==> config.mk <==
export PLATFORM = ihp-sg13g2
export DESIGN_NAME = mdu_sequencer_flat
export DESIGN_NICKNAME = d
export VERILOG_FILES = /design/src/rtl/mdu_sequencer_pkg.sv /design/src/rtl/mdu_sequencer_if.sv /design/src/rtl/mdu_div_step.sv /design/src/rtl/mdu_sequencer.sv /design/src/flat_wrapper.sv
export SDC_FILE = /design/constraint.sdc
export NUM_CORES = 2
export LEC_CHECK = 0
export BUFFER_PORTS_ARGS = -buffer_cell sg13g2_buf_2
export CAP_MARGIN = 5
export CORE_MARGIN = 20
export CORE_UTILIZATION = 46
export CTS_BUF_LIST = sg13g2_buf_16
export CTS_CLUSTER_SIZE = 4
export DETAILED_ROUTE_END_ITERATION = 16
export GPL_TIMING_DRIVEN = 0
export HOLD_SLACK_MARGIN = 0.06
export PLACE_DENSITY = 0.62
export SKIP_LAST_GASP = 1
export SYNTH_ARGS = -nofsm -noshare
export SYNTH_HDL_FRONTEND = slang
export SYNTH_SLANG_ARGS = --single-unit
==> constraint.sdc <==
create_clock -name clk -period 5.25 [get_ports clk]
set_input_delay 1.05 -clock clk [delete_from_list [all_inputs] [get_ports clk]]
set_output_delay 1.05 -clock clk [all_outputs]
set_load 0.005 [all_outputs]
==> src/rtl/mdu_sequencer_pkg.sv <==
// Shared types and op-decode helpers for the M-extension sequencer.
package mdu_sequencer_pkg;

    typedef enum logic [4:0] {
        AluAdd    = 5'd0,
        AluSub    = 5'd1,
        AluSll    = 5'd2,
        AluSlt    = 5'd3,
        AluSltu   = 5'd4,
        AluXor    = 5'd5,
        AluSrl    = 5'd6,
        AluSra    = 5'd7,
        AluOr     = 5'd8,
        AluAnd    = 5'd9,
        AluMul    = 5'd16,
        AluMulh   = 5'd17,
        AluMulhsu = 5'd18,
        AluMulhu  = 5'd19,
        AluDiv    = 5'd20,
        AluDivu   = 5'd21,
        AluRem    = 5'd22,
        AluRemu   = 5'd23
    } alu_operation_t;

    typedef enum logic [2:0] {
        StIdle,
        StMul,
        StDiv,
        StFix,
        StDone
    } mdu_state_t;

    function automatic logic is_mdu_op(alu_operation_t op);
        return op inside {AluMul, AluMulh, AluMulhsu, AluMulhu,
                          AluDiv, AluDivu, AluRem, AluRemu};
    endfunction

    function automatic logic is_div_op(alu_operation_t op);
        return op inside {AluDiv, AluDivu, AluRem, AluRemu};
    endfunction

    function automatic logic is_rem_op(alu_operation_t op);
        return op inside {AluRem, AluRemu};
    endfunction

    function automatic logic is_signed_div(alu_operation_t op);
        return op inside {AluDiv, AluRem};
    endfunction

    // Operand signedness for the multiplier; MUL's low half is sign-agnostic.
    function automatic logic mul_a_signed(alu_operation_t op);
        return op != AluMulhu;
    endfunction

    function automatic logic mul_b_signed(alu_operation_t op);
        return op inside {AluMul, AluMulh};
    endfunction

endpackage

==> src/rtl/mdu_sequencer_if.sv <==
// EX-stage <-> multiply/divide unit handshake bundle.
interface mdu_sequencer_if #(
    parameter int unsigned XLEN = 32
);
    import mdu_sequencer_pkg::*;

    logic             start_i;
    alu_operation_t   op_i;
    logic [XLEN-1:0]  a_i;
    logic [XLEN-1:0]  b_i;
    logic             flush_i;
    logic             ready_o;
    logic             busy_o;
    logic             valid_o;
    logic [XLEN-1:0]  result_o;

    modport master (
        output start_i, op_i, a_i, b_i, flush_i,
        input  ready_o, busy_o, valid_o, result_o
    );

    modport slave (
        input  start_i, op_i, a_i, b_i, flush_i,
        output ready_o, busy_o, valid_o, result_o
    );

endinterface

==> src/rtl/mdu_div_step.sv <==
// One radix-2 restoring division iteration on unsigned magnitudes.
module mdu_div_step #(
    parameter int unsigned XLEN = 32
) (
    input  logic [XLEN-1:0] rem_i,
    input  logic [XLEN-1:0] quo_i,
    input  logic [XLEN-1:0] divisor_i,
    output logic [XLEN-1:0] rem_o,
    output logic [XLEN-1:0] quo_o
);

    logic [XLEN:0] shifted;
    logic [XLEN:0] diff;
    logic          borrow;

    always_comb begin
        shifted = {rem_i, quo_i[XLEN-1]};
        diff    = shifted - {1'b0, divisor_i};
        // rem < divisor keeps the true difference below 2^XLEN, so bit XLEN flags a borrow
        borrow  = diff[XLEN];
        rem_o   = borrow ? shifted[XLEN-1:0] : diff[XLEN-1:0];
        quo_o   = {quo_i[XLEN-2:0], ~borrow};
    end

endmodule

==> src/rtl/mdu_sequencer.sv <==
// Multi-cycle M-extension controller: registered multiplier plus iterative restoring divider.
module mdu_sequencer
    import mdu_sequencer_pkg::*;
#(
    parameter int unsigned XLEN = 32
) (
    input  logic              clk,
    input  logic              rst,
    mdu_sequencer_if.slave    bus
);

    localparam int unsigned CntW = $clog2(XLEN);
    localparam logic [XLEN-1:0] MinNeg = {1'b1, {(XLEN-1){1'b0}}};

    mdu_state_t       state_q, state_d;
    logic [CntW-1:0]  cnt_q, cnt_d;
    alu_operation_t   op_q, op_d;
    logic [XLEN-1:0]  a_q, a_d;
    logic [XLEN-1:0]  b_q, b_d;
    logic [XLEN-1:0]  rem_q, rem_d;
    logic [XLEN-1:0]  quo_q, quo_d;
    logic             neg_quo_q, neg_quo_d;
    logic             neg_rem_q, neg_rem_d;
    logic [XLEN-1:0]  result_q, result_d;

    logic [XLEN-1:0]   step_rem;
    logic [XLEN-1:0]   step_quo;
    logic [2*XLEN-1:0] a_ext;
    logic [2*XLEN-1:0] b_ext;
    logic [2*XLEN-1:0] product;
    logic              accept;
    logic              a_neg;
    logic              b_neg;
    logic              div_by_zero;
    logic              overflow;

    mdu_div_step #(
        .XLEN(XLEN)
    ) u_div_step (
        .rem_i     (rem_q),
        .quo_i     (quo_q),
        .divisor_i (b_q),
        .rem_o     (step_rem),
        .quo_o     (step_quo)
    );

    always_comb begin
        state_d   = state_q;
        cnt_d     = cnt_q;
        op_d      = op_q;
        a_d       = a_q;
        b_d       = b_q;
        rem_d     = rem_q;
        quo_d     = quo_q;
        neg_quo_d = neg_quo_q;
        neg_rem_d = neg_rem_q;
        result_d  = result_q;

        accept = (state_q == StIdle) && bus.start_i && is_mdu_op(bus.op_i) && !bus.flush_i;
        a_neg  = is_signed_div(bus.op_i) && bus.a_i[XLEN-1];
        b_neg  = is_signed_div(bus.op_i) && bus.b_i[XLEN-1];
        div_by_zero = (bus.b_i == '0);
        overflow    = is_signed_div(bus.op_i) && (bus.a_i == MinNeg) && (bus.b_i == '1);

        // Extending to 2*XLEN before an unsigned multiply gives the exact signed product.
        a_ext   = {{XLEN{mul_a_signed(op_q) & a_q[XLEN-1]}}, a_q};
        b_ext   = {{XLEN{mul_b_signed(op_q) & b_q[XLEN-1]}}, b_q};
        product = a_ext * b_ext;

        unique case (state_q)
            StIdle: begin
                if (accept) begin
                    op_d = bus.op_i;
                    if (!is_div_op(bus.op_i)) begin
                        a_d     = bus.a_i;
                        b_d     = bus.b_i;
                        state_d = StMul;
                    end else if (div_by_zero) begin
                        result_d = is_rem_op(bus.op_i) ? bus.a_i : '1;
                        state_d  = StDone;
                    end else if (overflow) begin
                        result_d = is_rem_op(bus.op_i) ? '0 : MinNeg;
                        state_d  = StDone;
                    end else begin
                        quo_d     = a_neg ? ('0 - bus.a_i) : bus.a_i;
                        b_d       = b_neg ? ('0 - bus.b_i) : bus.b_i;
                        rem_d     = '0;
                        neg_quo_d = a_neg ^ b_neg;
                        neg_rem_d = a_neg;
                        cnt_d     = '0;
                        state_d   = StDiv;
                    end
                end
            end
            StMul: begin
                result_d = (op_q == AluMul) ? product[XLEN-1:0] : product[2*XLEN-1:XLEN];
                state_d  = StDone;
            end
            StDiv: begin
                rem_d = step_rem;
                quo_d = step_quo;
                cnt_d = cnt_q + CntW'(1);
                if (cnt_q == CntW'(XLEN - 1)) begin
                    state_d = StFix;
                end
            end
            StFix: begin
                if (is_rem_op(op_q)) begin
                    result_d = neg_rem_q ? ('0 - rem_q) : rem_q;
                end else begin
                    result_d = neg_quo_q ? ('0 - quo_q) : quo_q;
                end
                state_d = StDone;
            end
            StDone: begin
                state_d = StIdle;
            end
            default: begin
                state_d = StIdle;
            end
        endcase

        // An aborted op must leave the previously delivered result intact.
        if (bus.flush_i) begin
            state_d  = StIdle;
            result_d = result_q;
        end
    end

    always_ff @(posedge clk) begin
        if (rst) begin
            state_q   <= StIdle;
            cnt_q     <= '0;
            op_q      <= AluAdd;
            a_q       <= '0;
            b_q       <= '0;
            rem_q     <= '0;
            quo_q     <= '0;
            neg_quo_q <= 1'b0;
            neg_rem_q <= 1'b0;
            result_q  <= '0;
        end else begin
            state_q   <= state_d;
            cnt_q     <= cnt_d;
            op_q      <= op_d;
            a_q       <= a_d;
            b_q       <= b_d;
            rem_q     <= rem_d;
            quo_q     <= quo_d;
            neg_quo_q <= neg_quo_d;
            neg_rem_q <= neg_rem_d;
            result_q  <= result_d;
        end
    end

    assign bus.ready_o  = (state_q == StIdle);
    assign bus.busy_o   = (state_q != StIdle);
    assign bus.valid_o  = (state_q == StDone);
    assign bus.result_o = result_q;

endmodule

==> src/flat_wrapper.sv <==
// flat-port wrapper written by rule: the top's interface ports become plain ports
module mdu_sequencer_flat import mdu_sequencer_pkg::*;
#(
    parameter int unsigned XLEN = 32
)
  (clk, rst, bus_start_i, bus_op_i, bus_a_i, bus_b_i, bus_flush_i, bus_ready_o, bus_busy_o, bus_valid_o, bus_result_o);
  mdu_sequencer_if #(.XLEN(XLEN)) bus_i ();
  input  logic clk;
  input  logic rst;
  input wire logic [$bits(bus_i.start_i)-1:0] bus_start_i;
  input wire logic [$bits(bus_i.op_i)-1:0] bus_op_i;
  input wire logic [$bits(bus_i.a_i)-1:0] bus_a_i;
  input wire logic [$bits(bus_i.b_i)-1:0] bus_b_i;
  input wire logic [$bits(bus_i.flush_i)-1:0] bus_flush_i;
  output wire logic [$bits(bus_i.ready_o)-1:0] bus_ready_o;
  output wire logic [$bits(bus_i.busy_o)-1:0] bus_busy_o;
  output wire logic [$bits(bus_i.valid_o)-1:0] bus_valid_o;
  output wire logic [$bits(bus_i.result_o)-1:0] bus_result_o;
  assign bus_i.start_i = bus_start_i;
  assign bus_i.op_i = bus_op_i;
  assign bus_i.a_i = bus_a_i;
  assign bus_i.b_i = bus_b_i;
  assign bus_i.flush_i = bus_flush_i;
  assign bus_ready_o = bus_i.ready_o;
  assign bus_busy_o = bus_i.busy_o;
  assign bus_valid_o = bus_i.valid_o;
  assign bus_result_o = bus_i.result_o;
  mdu_sequencer #(.XLEN(XLEN)) u_core (.clk(clk), .rst(rst), .bus(bus_i));
endmodule
==> flow_summary.toml <==
[timing]
fin_ws_ps = -1610
setup_viol = 36
slew_viol_final = 0
rsz0062_at_grt = "true"
tightest_slew_ps = 632
drv_fanout = 1
relSlewSlack_pct = 74.8
min_period_ps = 6860
skew_ps = 13.4
timing.final.crit_share_pct = 131
fmax_mhz = 146
fin_tns_setup_ps = -37730
finalHoldViolations = 0
hold-worst-slack_ps = 288

[clock_tree]
ctsHoldBuffers = 0
htree_num_levels = 5
cts_tree = "done"
clock_sinks = 175
clk_latency_ps = 300
numCtsBuffers = 49
cts_root_buffer = "buf_16"
path_clk_slew_ps = 20
clockBufferDepth = 3

[cells_and_area]
finalNonFillerCells = 13431
syn_to_final_growth_pct = 14.1
finalInstanceArea_um2 = 147000
nNetsFinal = 13490
fill_cells = 17162
drive_above_1_share_pct = 10.3

[die]
core.rowCount = 139
start_util_pct = 46.4
die_h_um = 570
tapCellCount = 0
design.core.area_um2 = 278000
io_pins = 108
die-area_um2 = 325000
die_x_um = 570

[worst_setup_path]
crit_type = "flop to flop"
slowest_delay_ps = 270
cp_data_arrival_time_ps = 7040
worst_path_max_delay_cell = "xor2_1"
end_kind = "flop"
cp.required_ps = 5420
start_kind = "flop"
crit_path_max_fanout = 8

[global_routing]
overflow = 0
grt_pass1_vias = 80334
globalRouteTotalUtil_pct = 17.8
grt_max_degree = 17
grt_first_pass_wirelength_um = 654000
antenna_found_initial = 9

[pwr]
peakVddDrop_v = 0.00454
p_total_mw = 5.22
p_per_area_nw_per_um2 = 35.5
leakage_nw = 8940

[synthesis]
yosys_warnings = 1
yosysSeqAreaShare_pct = 6.64
synthDistinctLibCells = 38
syn_inst = 11982
postSynthAreaPerCell_um2 = 10.8
synth_seq_cells = 175
ys.flop_type = "dfrbpq_1"
syn_area_um2 = 129000

[detailed_routing]
metal2Wirelength_um = 201000
first_pass_iters = 6
drtIter0Drc = 8758
wl_metal3_um = 197000
drtAntennaViolNets = 0
wl_per_cell_um = 35.0
via_per_inst = 6.67
routed_wl_um = 470000
vias = 89600
metal4_wirelength_um = 67000
drc = 0

[place]
port_buffers = 61
gp_congestion = 0.587
placed_cell_area_um2 = 135000
placedCellCount = 12791
hpwl_um = 400000

[outcome]
status = "finished with violations"
violations = "fanout limit, setup timing"

[worst_hold_path]
min_path_type = "flop to flop"

[job]
drv_cap = 0
## placed cells by master, fill, tap and decap left out, types with 68 or more instances in the layout
cell type  netlist  final
a21o_1         265    262
a21oi_1        806    736
a21oi_2         11     81
a221oi_1        96     96
a22oi_1        275    275
and2_1         305    304
and3_1         104    102
buf_1         1038   1737
buf_16           8     93
buf_2          194    461
buf_4          165    234
buf_8          166    305
dfrbpq_1       175    155
inv_1          235    248
mux2_1          68     68
nand2_1       1974   1925
nand2b_1       242    240
nand3_1        213    213
nand4_1        289    289
nor2_1         853    796
nor2b_1        176    165
nor3_1         210    185
o21ai_1       1225   1225
or2_1          223    223
or3_1           69     69
tiehi            1    175
xnor2_1       1819   1819
xor2_1         597    597
## final timing paths
check | from | endpoint | slack (ps) | cells past startpoint
min reg2reg | u_core.cnt_q[4] | u_core.cnt_q[4] | 290 | 1
max reg2reg | u_core.b_q[22] | u_core.bus.result_o[27] | -1610 | 44
max | u_core.b_q[22] | u_core.bus.result_o[27] | -1610 | 44
min | u_core.cnt_q[4] | u_core.cnt_q[4] | 290 | 1
## power by group
part / switching (mW) / internal (mW) / total, mW
Sequential: 0.0116 / 1.83 / 1.85
Combinational: 0.846 / 0.569 / 1.42
Clock: 0.592 / 1.36 / 1.96
Total: 1.45 / 3.77 / 5.22
## stage by stage
stage	utilization (%)	worst slack (ps)
after global routing	52.9	-2020
after floorplan	-	49.1
final	52.9	-1610
after CTS	52.0	-1500
after global placement	47.1	-2550
after detailed placement	48.6	-4540
## area by class of cell
| type | count | area, um^2 | share of cell area (%) |
|---|---|---|---|
| timing repair buffer | 1234 | 12800 | 8.72 |
| buffer | 1547 | 16500 | 11.2 |
| antenna | 1 | 5.44 | 0.00370 |
| clock buffer | 49 | 2220 | 1.51 |
| clock inverter | 15 | 81.6 | 0.0554 |
| multi-input combinational | 10000 | 104000 | 70.9 |
| inverter | 235 | 1290 | 0.874 |
| sequential | 175 | 8610 | 5.85 |
| tie | 175 | 1270 | 0.863 |
## flip-flops by register name (all words and copies together), names as in the netlist
register and cells:
u_core.neg_rem_q 1, u_core.op_q 5, u_core.a_q 32, u_core.bus.result_o 32, u_core.neg_quo_q 1, u_core.state_q 3, u_core.cnt_q 5, u_core.b_q 32
u_core.rem_q 32, u_core.quo_q 32
## critical path: cells and delay by family (launching register included)
kind	cells	cell delay, ps
xor gates and xnor gates	11	1960
and+or+nand+nor	10	1210
AOI/OAI and AO/OA	10	1340
buffers and inverters	13	2030
DFF	1	170
## synth_stat cells, drive strengths merged (214+ instances only)
library cell | n | area (um^2)
nand2 | 1981 | 14400
xnor2 | 1819 | 26400
buf | 1571 | 16000
o21ai | 1225 | 11100
nor2 | 854 | 6200
a21oi | 817 | 7470
xor2 | 597 | 8670
and2 | 305 | 2770
nand4 | 289 | 3150
a22oi | 275 | 2980
a21o | 267 | 3390
nand2b | 242 | 2200
inv | 235 | 1280
or2 | 223 | 2020
nor3 | 214 | 1970
## kinds of logic after synthesis
logic type / Yosys count / synth area share, %
buffers and inverters: 1806 / 13.4
flip-flops: 175 / 6.64
AND/OR/NAND/NOR: 4836 / 31.5
XOR/XNOR: 2416 / 27.2
AO/OA/AOI/OAI: 2680 / 20.4
other: 1 / 0.00562
multiplexers: 68 / 0.956
## routing by layer
layer	track usage (%)	part of all wire (%)
Metal3	27.4	42
Metal2	40.3	43
Metal4	4.74	14
Metal5	0.345	1.1
## timing repair
action,CTS,global route
gates resized for setup,759,272
endpoints found under the setup margin,113,136
pin swaps,341,228
setup buffers,490,173
(Power assumes the default switching activity.)
